**src/rtl/lsu_mem_initiator.sv**
```systemverilog
// lsu_mem_initiator: accepts one EXU load/store, drives the single-port data SRAM,
// and returns the aligned/extended result (or an error) to WBU.
module lsu_mem_initiator #(
  parameter int ADDR_W = 32,
  parameter int MASK_W = 8
) (
  input  logic              clk,
  input  logic              rst,
  input  logic              in_valid,
  output logic              in_ready,
  input  logic              in_is_store,
  input  logic [2:0]        in_funct3,
  input  logic [ADDR_W-1:0] in_addr,
  input  logic [31:0]       in_wdata,
  output logic              out_valid,
  input  logic              out_ready,
  output logic [31:0]       out_rdata,
  output logic              out_err,
  output logic [31:0]       mem_raddr,
  output logic              mem_r_en,
  input  logic [31:0]       mem_rdata,
  output logic [31:0]       mem_waddr,
  output logic              mem_w_en,
  output logic [MASK_W-1:0] mem_wmask,
  output logic [31:0]       mem_wdata
);
  typedef enum logic [2:0] {IDLE, LD_REQ, LD_RESP, ST_REQ, DONE} state_e;
  state_e state_q, state_d;
  logic [2:0] funct3_q;
  logic [ADDR_W-1:0] addr_q;
  logic [31:0] wdata_q, result_q, ld_val, st_data, word_addr;
  logic err_q, legal_f3, misaligned, req_err;
  logic [15:0] lane;
  logic [3:0] st_mask;

  assign legal_f3 = in_is_store ? (in_funct3 inside {3'b000, 3'b001, 3'b010})
                                : (in_funct3 inside {3'b000, 3'b001, 3'b010, 3'b100, 3'b101});
  assign misaligned = (in_funct3[1:0] == 2'b01 && in_addr[0]) ||
                      (in_funct3[1:0] == 2'b10 && in_addr[1:0] != 2'b00);
  assign req_err = !legal_f3 || misaligned;

  // Halfwords are always 2-byte aligned here, so one byte-granular shift serves both sizes.
  assign lane = 16'(mem_rdata >> {addr_q[1:0], 3'b000});
  assign ld_val = funct3_q == 3'b000 ? {{24{lane[7]}}, lane[7:0]} :
                  funct3_q == 3'b001 ? {{16{lane[15]}}, lane} :
                  funct3_q == 3'b100 ? {24'h0, lane[7:0]} :
                  funct3_q == 3'b101 ? {16'h0, lane} : mem_rdata;

  assign st_mask = funct3_q[1:0] == 2'b00 ? 4'b0001 << addr_q[1:0] :
                   funct3_q[1:0] == 2'b01 ? 4'b0011 << addr_q[1:0] : 4'b1111;
  assign st_data = (funct3_q[1:0] == 2'b00 ? {24'h0, wdata_q[7:0]} :
                    funct3_q[1:0] == 2'b01 ? {16'h0, wdata_q[15:0]} : wdata_q) << {addr_q[1:0], 3'b000};
  assign word_addr = 32'({addr_q[ADDR_W-1:2], 2'b00});

  always_ff @(posedge clk or posedge rst) begin
    if (rst) begin
      state_q  <= IDLE;
      funct3_q <= '0;
      addr_q   <= '0;
      wdata_q  <= '0;
      result_q <= '0;
      err_q    <= 1'b0;
    end else begin
      state_q <= state_d;
      if (state_q == IDLE && in_valid) begin
        funct3_q <= in_funct3;
        addr_q   <= in_addr;
        wdata_q  <= in_wdata;
        err_q    <= req_err;
        result_q <= '0;
      end
      // SRAM read data is only valid for this one cycle.
      if (state_q == LD_RESP) result_q <= ld_val;
    end
  end

  always_comb begin
    state_d = state_q;
    case (state_q)
      IDLE:            if (in_valid) state_d = req_err ? DONE : in_is_store ? ST_REQ : LD_REQ;
      LD_REQ:          state_d = LD_RESP;
      LD_RESP, ST_REQ: state_d = DONE;
      DONE:            if (out_ready) state_d = IDLE;
      default:         state_d = IDLE;
    endcase
  end

  always_comb begin
    in_ready  = state_q == IDLE;
    out_valid = state_q == DONE;
    out_rdata = out_valid ? result_q : '0;
    out_err   = out_valid && err_q;
    mem_r_en  = state_q == LD_REQ;
    mem_raddr = mem_r_en ? word_addr : '0;
    mem_w_en  = state_q == ST_REQ;
    mem_waddr = mem_w_en ? word_addr : '0;
    mem_wmask = mem_w_en ? MASK_W'(st_mask) : '0;
    mem_wdata = mem_w_en ? st_data : '0;
  end
endmodule

```
**config.mk**
```make
export PLATFORM = asap7
export DESIGN_NAME = lsu_mem_initiator
export DESIGN_NICKNAME = d
export VERILOG_FILES = /design/src/rtl/lsu_mem_initiator.sv
export SDC_FILE = /design/constraint.sdc
export NUM_CORES = 1
export LEC_CHECK = 0
export ABC_CLOCK_PERIOD_IN_PS = 285
export BUFFER_PORTS_ARGS = -buffer_cell BUFx2_ASAP7_75t_R
export CORE_ASPECT_RATIO = 1.1
export CORE_MARGIN = 2.5
export CORE_UTILIZATION = 52
export CORNER = BC
export CTS_CLUSTER_DIAMETER = 30
export DETAILED_ROUTE_END_ITERATION = 8
export PLACE_DENSITY = 0.92
export SETUP_SLACK_MARGIN = 20.0
export SLEW_MARGIN = 20
export SYNTH_ARGS = -nofsm -noshare
export SYNTH_HDL_FRONTEND = slang
export SYNTH_SLANG_ARGS = --single-unit
```
**constraint.sdc**
```tcl
# times in ps, capacitances in fF
create_clock -name clk -period 285 [get_ports clk]
set_clock_uncertainty 15 [all_clocks]
set_input_delay 42.75 -clock clk [delete_from_list [all_inputs] [get_ports clk]]
set_output_delay 42.75 -clock clk [all_outputs]
set_load 3 [all_outputs]
```
# Word-level counts from Yosys, hierarchy flattened
# Index checks and enable logic that the tools add are counted.
# word_totals
ff_bits,103
inputBits,104
out_inout_bits,141
elab_cells,64
# op_classes
n_eq_ne,16
shift,4
muxes,21
n_reduce_logical,17
# ops
cell,n
32-bit two-way mux,12
32-bit by 5-bit left shift with 32-bit output,1
32-bit by 5-bit >> shifter with 16-bit output,1
3-bit == test (second input constant),5
4-bit two-way mux,3
3-bit case mux with 4 select lines,1
3-bit by 1-bit == test with 1-bit output (second input constant),3
3-bit by 2-bit == test with 1-bit output (second input constant),3
3-bit logical NOT,3
3-bit two-way mux,3
5-bit nonzero test,1
2-bit by 1-bit == test with 1-bit output (second input constant),2
1-bit logical AND,4
2-bit nonzero test,2
1-bit by 2-bit left shift with 4-bit output (first input constant),1
2-bit by 2-bit left shift with 4-bit output (first input constant),1
3-bit nonzero test,1
2-bit == test (second input constant),1
2-bit logical NOT,1
1-bit logical OR,2
2-bit two-way mux,1
2-bit by 1-bit inequality test with 1-bit output (second input constant),1
2-bit inequality test (second input constant),1
2-bit AND reduction,1
3 further kinds,3

# Depth between registers and ports, before layout
# Gate-level depths: netlist of run 1.
# depth
ltp_word,8
ltp_mapped,7
mapped_depth_nobuf,5

# Least setup slack after synthesis of run 1
# OpenSTA, ideal clock, no wires.
# synth_path
path_type,register to output
start,register state_q[2]
end,output port mem_waddr[10]
t_arrival_ps,178.7
required_ps,227.2
path_slack_ps,48.6
stages_incl_launch_ff,7
path_buffers,3
path_cell_list,DFFASRHQNx1 -> INVx1 -> OR3x1 -> BUFx2 -> BUFx2 -> BUFx2 -> NOR2x1
# synth_between
elab_chain_len,2
# synth_lines
item,line,source
from (decl),28,"state_e state_q, state_d;"
from (signal assigned),64,state_q <= state_d;
3-bit by 2-bit == test with 1-bit output,95,mem_w_en = state_q == ST_REQ;
32-bit two-way mux,96,mem_waddr = mem_w_en ? word_addr : '0;
to (decl),22,"output logic [31:0] mem_waddr,"
# Every way passes these cells.

# Worst setup path in the final report of run 1
# layout_path
start,register addr_q[0]
end,output port mem_wdata[27]
# layout_between
elab_chain_len,2
# layout_lines
item,line,source
from (decl),30,logic [ADDR_W-1:0] addr_q;
from (signal assigned),67,addr_q <= in_addr;
32-bit by 5-bit left shift with 32-bit output,51,"assign st_data = (funct3_q[1:0] == 2'b00 ? {24'h0, wdata_q[7:0]} :"
32-bit two-way mux,98,mem_wdata = mem_w_en ? st_data : '0;
to (decl),25,output logic [31:0] mem_wdata
# Every way passes these cells.

==> impl_metrics.tcl, run 1 <==
set metrics [dict create \
    synth-seq-cells 103 \
    synth_cell_types 31 \
    slew_headroom_pct 50.82 \
    grt_max_degree 104 \
    fin_area_sq_um 151.4 \
    die_x_um 17.74 \
    cp.required_ps 227 \
    cts.reportedPaths.clkPinSlew_ps 24 \
    grt_usage_pct 11.63 \
    violations "negative setup slack" \
    synth-async-reset-ratio_pct 100.0 \
    drc 0 \
    rows 51 \
    yosysTopAreaCellShare_pct 42.05 \
    dr.pass1.iters 4 \
    tightest_slew_ps 157.4 \
    vias 10407 \
    yosys.area.top_type "DFFASRHQNx1" \
    clkLatencyLatePin_ps 53 \
    io_buffers 236 \
    fin_ws_ps -14.96 \
    placed_cell_area_sq_um 114.7 \
    first_global_vias 8366 \
    hold_violations 0 \
    root_buffer "BUFx4" \
    min_path_type "primary input to async pin" \
    yosys_warnings 1 \
    final-setup-viol-count 55 \
    start_util_pct 53.14 \
    slew_viol_final 0 \
    endpoint_kind "output pin" \
    min_period_over_period_pct 105.2 \
    antenna_left 0 \
    yosysMostFrequentCell "NOR2x1" \
    drtIter0Drc 336 \
    fin_nets 1302 \
    seq_area_frac_synth_pct 42.05 \
    syn_area_sq_um 92.86 \
    place_congestion 0.5632 \
    whs_ps 1.031 \
    rsz0062_at_grt "yes" \
    via_per_inst 7.975 \
    synthTopCellsByCount "115 x NOR2x1, 103 x DFFASRHQNx1, 74 x OA21x2" \
    area_growth_pct 63.07 \
    syn_inst 670 \
    setup.worst_path.start_class "flip-flop" \
    power_uw 3887 \
    wirelength_mm 4.384 \
    period_needed_ps 300.0 \
    dp_slack_ps 34.56 \
    drive_gt1_share_pct 61.01 \
    fmax_ghz 3.334 \
    peakVddDrop_mv 9.080 \
    dieArea_sq_um 337.3 \
    overflow 0 \
    die_h_um 19.02 \
    grt_pass1_wl_mm 4.974 \
    cts_buffers 9 \
    ioPinCount 245 \
    ys_top_cells_by_area "DFFASRHQNx1 42%, NOR2x1 11%, OA21x2 8.1%" \
    clk_path_buf_depth 2 \
    p_leak_uw 0.09544 \
    powerDensity_nw_per_um2 25670 \
    diodes 0 \
    core_sq_um 174.7 \
    worst_ep_arrival_time_ps 242 \
    yosys_most_used_dff "DFFASRHQNx1" \
    wl_per_cell_um 3.359 \
    maxCapViolations 0 \
    clock-sinks 103 \
    path_class "flip-flop to output pin" \
    cts_tree "done" \
    dp_hpwl_mm 2.150 \
    ctsHtreeMaxLevel 3 \
    cp_max_fo 8 \
    syn_area_per_cell_sq_um 0.1386 \
    status "finished, violations left" \
]
sequential cells by signal, indices dropped and copies added (netlist names):
name,cells
funct3_q,3
addr_q,32
result_q,32
wdata_q,32
err_q,1
state_q,3
per-stage QoR:
| stage | util (%) | cells | TNS, ps |
|---|---|---|---|
| after floorplan | - | 779 | 0 |
| after global placement | 65.67 | 1071 | 0 |
| after detailed placement | 65.67 | 1071 | 0 |
| after CTS | 76.17 | 1258 | 0 |
| after global routing | 86.66 | 1305 | -440.4 |
| final | 86.66 | 1305 | -255.1 |
area by class of cell:
type / count / area, sq um
Multi-Input combinational cell: 457 / 52.74
Timing Repair Buffer: 471 / 47.49
Sequential cell: 103 / 39.05
Fill cell: 447 / 23.31
Tie cell: 111 / 4.855
Tap cell: 102 / 2.974
Inverter: 45 / 2.231
Clock inverter: 7 / 1.181
Clock buffer: 9 / 0.9185
critical path, cell delays in order, from the launching register on:
cell         delay [ps]
DFFASRHQNx1          57
BUFx6f               19
INVx4                 5
AO21x2               29
OA22x2               25
OA222x2              23
NOR2x1               11
BUFx3                16
where the power goes:
part	internal, uW	switching (uW)
sequential	877	421
combinational	1150	1110
clock	99.3	231
cells by family after synthesis:
logic type	after synthesis	share of synthesized area [%]
simple gates	246	23.69
compound gates	208	26.03
buf+inv	111	8.133
flops	103	42.05
other cells	2	0.09421
per-layer routing:
| metal | part of all wire [%] | vias up | global-route usage (%) | wire [um] |
|---|---|---|---|---|
| M2 | 23 | 5250 | 21.70 | 1011 |
| M1 | - | 3230 | - | - |
| M4 | 20 | 299 | 6.148 | 886 |
| M5 | 8.9 | 5 | 5.011 | 388 |
| M3 | 48 | 1623 | 24.04 | 2094 |
| M6 | 0.068 | 0 | 0 | 3 |
| M7 | 0 | - | 0 | 0 |
timing repair:
item | 4_1_cts | 5_1_grt
gates resized for setup | 94 | 323
hold buffers | 125 | 16
endpoints found under the hold margin | 77 | 16
setup endpoints to repair | 126 | 148
pin swaps | 23 | 24
setup buffers | 38 | 19
cloned | 8 | 12
worst paths after layout:
check | cells past startpoint | startpoint | slack [ps] | to
min in group clk | 3 | in_addr[22] | 1 | addr_q[22]
setup / recovery | 7 | addr_q[0] | -15 | mem_wdata[27]
hold / removal | 3 | rst | 1 | addr_q[23]
setup reg to reg | 8 | addr_q[1] | 12 | result_q[31]
max in group asynchronous | 3 | rst | 206 | wdata_q[25]
hold reg to reg | 1 | result_q[17] | 26 | result_q[17]
cells in the final DEF, fill, tap and decap left out, types with 19 or more instances in the layout:
| master | instances |
|---|---|
| BUFx6f | 120 |
| TIEHIx1 | 103 |
| OA211x2 | 19 |
| NOR2x2 | 92 |
| OA21x2 | 74 |
| NAND2x1 | 70 |
| INVx1 | 36 |
| BUFx2 | 254 |
| AND3x1 | 23 |
| BUFx3 | 76 |
| AO21x1 | 34 |
| DFFASRHQNx1 | 103 |
| OAI22x1 | 25 |
| NOR2x1 | 23 |
Note: power is estimated with default switching activity, not from simulation.
==> run 2: changes to the inputs <==
--- a/config.mk
+++ b/config.mk
@@ -9,11 +9,11 @@
 export BUFFER_PORTS_ARGS = -buffer_cell BUFx2_ASAP7_75t_R
 export CORE_ASPECT_RATIO = 1.1
 export CORE_MARGIN = 2.5
-export CORE_UTILIZATION = 52
+export CORE_UTILIZATION = 41
 export CORNER = BC
 export CTS_CLUSTER_DIAMETER = 30
 export DETAILED_ROUTE_END_ITERATION = 8
-export PLACE_DENSITY = 0.92
+export PLACE_DENSITY = 0.78
 export SETUP_SLACK_MARGIN = 20.0
 export SLEW_MARGIN = 20
 export SYNTH_ARGS = -nofsm -noshare
==> run 2 against run 1 <==
The flow now finishes without violations. Setup slack improved by 18 ps. Register-to-register slack improved by 8 ps. Die area grew 19%. Clock power rose by 1%. Sequential share of layout area down 0.11 points. Sequential power fell by 3%. Critical path type unchanged. Wire length is 20% lower. Highest routed layer unchanged.
==> impl_metrics.tcl, run 2 (same netlist as run 1, synthesis figures left out) <==
set metrics [dict create \
    status "finished clean" \
    dp_hpwl_mm 2.214 \
    io_buffers 236 \
    die_x_um 19.35 \
    cp_max_fo 6 \
    clock-sinks 103 \
    dr.pass1.iters 4 \
    drive_gt1_share_pct 61.02 \
    cts.reportedPaths.clkPinSlew_ps 28 \
    drc 0 \
    rows 57 \
    clk_path_buf_depth 2 \
    dieArea_sq_um 402.2 \
    min_path_type "primary input to flip-flop" \
    reg_top3 "addr_q (32), result_q (32), wdata_q (32)" \
    start_util_pct 42.16 \
    hold_violations 0 \
    slew_viol_final 0 \
    antenna_left 0 \
    wl_per_cell_um 2.681 \
    powerDensity_nw_per_um2 24670 \
    ff2ff_path_depth 9 \
    core_sq_um 220.2 \
    clkLatencyLatePin_ps 51 \
    grt_pass1_wl_mm 4.635 \
    cts_buffers 9 \
    vias 9029 \
    cts_tree "done" \
    mostFrequentLayoutCells "257 x BUFx2, 125 x BUFx6f, 103 x DFFASRHQNx1, 103 x TIEHIx1, 95 x NOR2x2" \
    worstReg2RegStart "addr_q[1]" \
    via_per_inst 6.882 \
    overflow 0 \
    layout.cells.most_common "BUFx2" \
    tightest_slew_ps 138.8 \
    rsz0062_at_grt "yes" \
    grt_usage_pct 9.130 \
    slew_headroom_pct 56.62 \
    rrSetupSlack_ps 20 \
    dp_cells 1085 \
    final-setup-viol-count 0 \
    min_period_over_period_pct 99.00 \
    area_growth_pct 63.79 \
    die_h_um 20.78 \
    setup.worst_path.start_class "flip-flop" \
    fin_ws_ps 2.863 \
    final_util_pct 69.06 \
    root_buffer "BUFx4" \
    diodes 0 \
    fin_setup_tns_ps 0 \
    peakVddDrop_mv 8.149 \
    place_congestion 0.5728 \
    path_class "flip-flop to output pin" \
    first_global_vias 8019 \
    ctsHtreeMaxLevel 3 \
    period_needed_ps 282.1 \
    dp_slack_ps 20.24 \
    fmax_ghz 3.544 \
    grt_max_degree 45 \
    crit_end "mem_wdata[24]" \
    drtIter0Drc 257 \
    maxCapViolations 0 \
    cp.required_ps 227 \
    n_fill_cell 936 \
    fin_nets 1297 \
    ioPinCount 245 \
    wirelength_mm 3.517 \
    worst_ep_arrival_time_ps 224 \
    worstSetupStartpoint "addr_q[0]" \
    p_leak_uw 0.09461 \
    fin_cells 1312 \
    r2r-end "result_q[26]" \
    whs_ps 2.498 \
    endpoint_kind "output pin" \
]
## run 2: layout make-up
class	count	area (sq um)	area share [%]
timing repair inverter	1	0.05832	0.03834
clock buffer	9	0.9185	0.6039
tap	114	3.324	2.186
multi-input combinational	454	52.59	34.58
inverter	45	2.216	1.457
clock inverter	7	1.589	1.045
timing repair buffer	468	47.50	31.23
sequential	103	39.05	25.67
tie	111	4.855	3.192
## run 2: worst min path at each step
| stage | startpoint | to | slack (ps) | cells after the start |
|---|---|---|---|---|
| 2_1_floorplan | out_ready | state_q[2] | 22 | 1 |
| 3_3_place_gp | result_q[30] | result_q[30] | 25 | 1 |
| 3_5_place_dp | result_q[26] | result_q[26] | 25 | 1 |
| 4_1_cts | in_wdata[29] | wdata_q[29] | 0.03 | 3 |
| 5_1_grt | mem_rdata[20] | result_q[20] | 0.4 | 4 |
| 6_report | mem_rdata[17] | result_q[17] | 2 | 4 |
## run 2: layer usage
layer / up-vias / wire length [um] / share of wire (%) / GRT usage, %
M7: - / 0 / 0 / 0
M6: 0 / 1 / 0.028 / 0
M5: 3 / 204 / 5.8 / 3.508
M4: 165 / 517 / 15 / 4.700
M3: 823 / 1807 / 51 / 18.58
M2: 4822 / 986 / 28 / 17.86
M1: 3216 / - / - / -
## run 2: worst max-delay path, cell delays in order (launching register included)
cell	delay [ps]
DFFASRHQNx1	46
BUFx3	18
INVx4	6
AO21x2	26
OA22x2	26
OA222x2	24
NOR2x1	9
BUFx3	16
## run 2: where the power goes
| part | internal (uW) | total, uW | switching, uW |
|---|---|---|---|
| combinational | 1140 | 2160 | 1020 |
| sequential | 876 | 1260 | 387 |
| clock | 104 | 334 | 230 |
| total | 2120 | 3750 | 1640 |
## run 2: repair_timing
item	CTS	global route
hold buffers	140	11
endpoints found under the hold margin	79	11
gates cloned	7	7
setup endpoints to repair	130	132
setup buffers	36	10
resized for setup	101	331
pin swaps	16	38
## run 2: stage by stage
step	power (uW)	area, sq um
finish	3753	152.1
floorplan	2550	97.63
global route	3845	152.1
CTS	3308	135.2
global placement	2728	115.1
detailed placement	2741	115.1
==> run 3: changes to the inputs <==
--- a/config.mk
+++ b/config.mk
@@ -8,13 +8,12 @@
 export ABC_CLOCK_PERIOD_IN_PS = 285
 export BUFFER_PORTS_ARGS = -buffer_cell BUFx2_ASAP7_75t_R
 export CORE_ASPECT_RATIO = 1.1
-export CORE_MARGIN = 2.5
+export CORE_MARGIN = 1
 export CORE_UTILIZATION = 41
 export CORNER = BC
 export CTS_CLUSTER_DIAMETER = 30
 export DETAILED_ROUTE_END_ITERATION = 8
 export PLACE_DENSITY = 0.78
-export SETUP_SLACK_MARGIN = 20.0
 export SLEW_MARGIN = 20
 export SYNTH_ARGS = -nofsm -noshare
 export SYNTH_HDL_FRONTEND = slang
==> run 3 against run 2 <==
The run now ends with negative setup slack unresolved. Utilization fell by 8.4 points. Setup slack worse by 5.9 ps. Global-route usage is 1.5 points higher. Worst hold slack gained 0.69 ps. First-iteration DRC count is 3.9% lower. Die area decreased by 28%. Cell area is 11% lower. Flip-flop and latch count unchanged. Cell count shrank 3.0%. Wire length down 23%. Clock power decreased by 5%. Sequential power down 3%. Critical endpoint is now mem_wdata[0]. Largest power group unchanged.
==> impl_metrics.tcl, run 3 (same netlist as run 1, synthesis figures left out) <==
set metrics [dict create \
    slew_headroom_pct 70.17 \
    p_leak_uw 0.07199 \
    layout.cells.most_common "BUFx2" \
    setup.worst_path.start_class "flip-flop" \
    whs_ps 3.185 \
    fin_ws_ps -3.071 \
    dieArea_sq_um 290.8 \
    cts_tree "done" \
    via_per_inst 6.694 \
    maxCapViolations 0 \
    peakVddDrop_mv 7.114 \
    min_path_type "primary input to flip-flop" \
    die_x_um 16.35 \
    period_needed_ps 288.1 \
    antenna_left 0 \
    final_util_pct 60.64 \
    dr.pass1.iters 4 \
    drive_gt1_share_pct 54.36 \
    diodes 0 \
    hold_violations 0 \
    first_global_vias 7860 \
    cp_max_fo 8 \
    violations "negative setup slack" \
    ioPinCount 245 \
    vias 8521 \
    clk_path_buf_depth 2 \
    fin_setup_tns_ps -4.418 \
    cp.required_ps 227 \
    place_congestion 0.5753 \
    fin_nets 1256 \
    placed_cell_area_sq_um 115.3 \
    worst_ep_arrival_time_ps 230 \
    min_period_over_period_pct 101.1 \
    start_util_pct 41.44 \
    grt_pass1_wl_mm 3.977 \
    root_buffer "BUFx4" \
    slew_viol_final 0 \
    fin_area_sq_um 135.9 \
    core_sq_um 224.1 \
    drc 0 \
    wirelength_mm 2.692 \
    overflow 0 \
    rsz0062_at_grt "yes" \
    path_class "flip-flop to output pin" \
    clock-sinks 103 \
    reg_top3 "addr_q (32), result_q (32), wdata_q (32)" \
    endpoint_kind "output pin" \
    area_growth_pct 46.35 \
    mostFrequentLayoutCells "331 x BUFx2, 103 x DFFASRHQNx1, 103 x TIEHIx1, 75 x NOR2x1, 74 x OA21x2" \
    fmax_ghz 3.471 \
    cts.reportedPaths.clkPinSlew_ps 25 \
    status "finished, violations left" \
    io_buffers 236 \
    grt_usage_pct 10.62 \
    ctsHtreeMaxLevel 3 \
    rows 58 \
    cts_buffers 9 \
    powerDensity_nw_per_um2 24330 \
    tightest_slew_ps 95.47 \
    die_h_um 17.78 \
    clkLatencyLatePin_ps 51 \
    final-setup-viol-count 4 \
    grt_max_degree 60 \
    dp_hpwl_mm 1.833 \
    drtIter0Drc 247 \
    wl_per_cell_um 2.115 \
]
## run 3: what timing repair did
action / CTS / global route
pin swaps: 7 / 31
cloned: 2 / 1
hold buffers: 141 / 3
resized for setup: 20 / 118
setup buffers: 8 / 16
setup endpoints to repair: 89 / 110
endpoints found under the hold margin: 96 / 3
## run 3: final timing paths
path                       slack [ps]  depth (start not counted)          start      endpoint
max                                -3                          6     state_q[2]  mem_wdata[0]
min                                 3                          3  mem_rdata[10]  result_q[10]
max reg2reg                        27                          5     state_q[1]    addr_q[11]
min reg2reg                        25                          1   result_q[22]  result_q[22]
max in group asynchronous         177                          5            rst  result_q[24]
min in group asynchronous          12                          4            rst    addr_q[22]
## run 3: layer usage
layer | wire length [um] | share of wire [%] | GRT usage [%]
M2 | 856 | 32 | 23.11
M3 | 1361 | 51 | 21.53
M4 | 340 | 13 | 3.550
M5 | 134 | 5.0 | 3.983
M6 | 0 | 0 | 0
M7 | 0 | 0 | 0
## run 3: critical path, cell delays in order (launching register included)
cell and delay [ps]:
DFFASRHQNx1 54, INVx2 12, OR3x2 34, BUFx6f 18, OR2x6 27, NOR2x1 12, BUFx3 17
## run 3: cell type report
class / count / area (sq um)
well taps: 116 / 3.383
repair buffers: 428 / 35.06
inverters: 45 / 2.129
fillers: 1034 / 88.19
tie cells: 111 / 4.855
clock buffers: 9 / 0.9185
multi-input cells: 454 / 48.93
flip-flops and latches: 103 / 39.05
clock inverters: 7 / 1.575
## run 3: power by group
part	total (uW)	internal (uW)	switching (uW)
Combinational	1770	899	874
Clock	316	98.7	217
Sequential	1220	876	341
## run 3: per-stage QoR
stage	worst slack, ps	total power (uW)	instances
2_1_floorplan	37.86	2550	779
3_3_place_gp	37.55	2738	1086
3_5_place_dp	36.74	2750	1086
4_1_cts	0.002068	3157	1253
5_1_grt	-10.34	3401	1273
6_report	-3.071	3306	1273
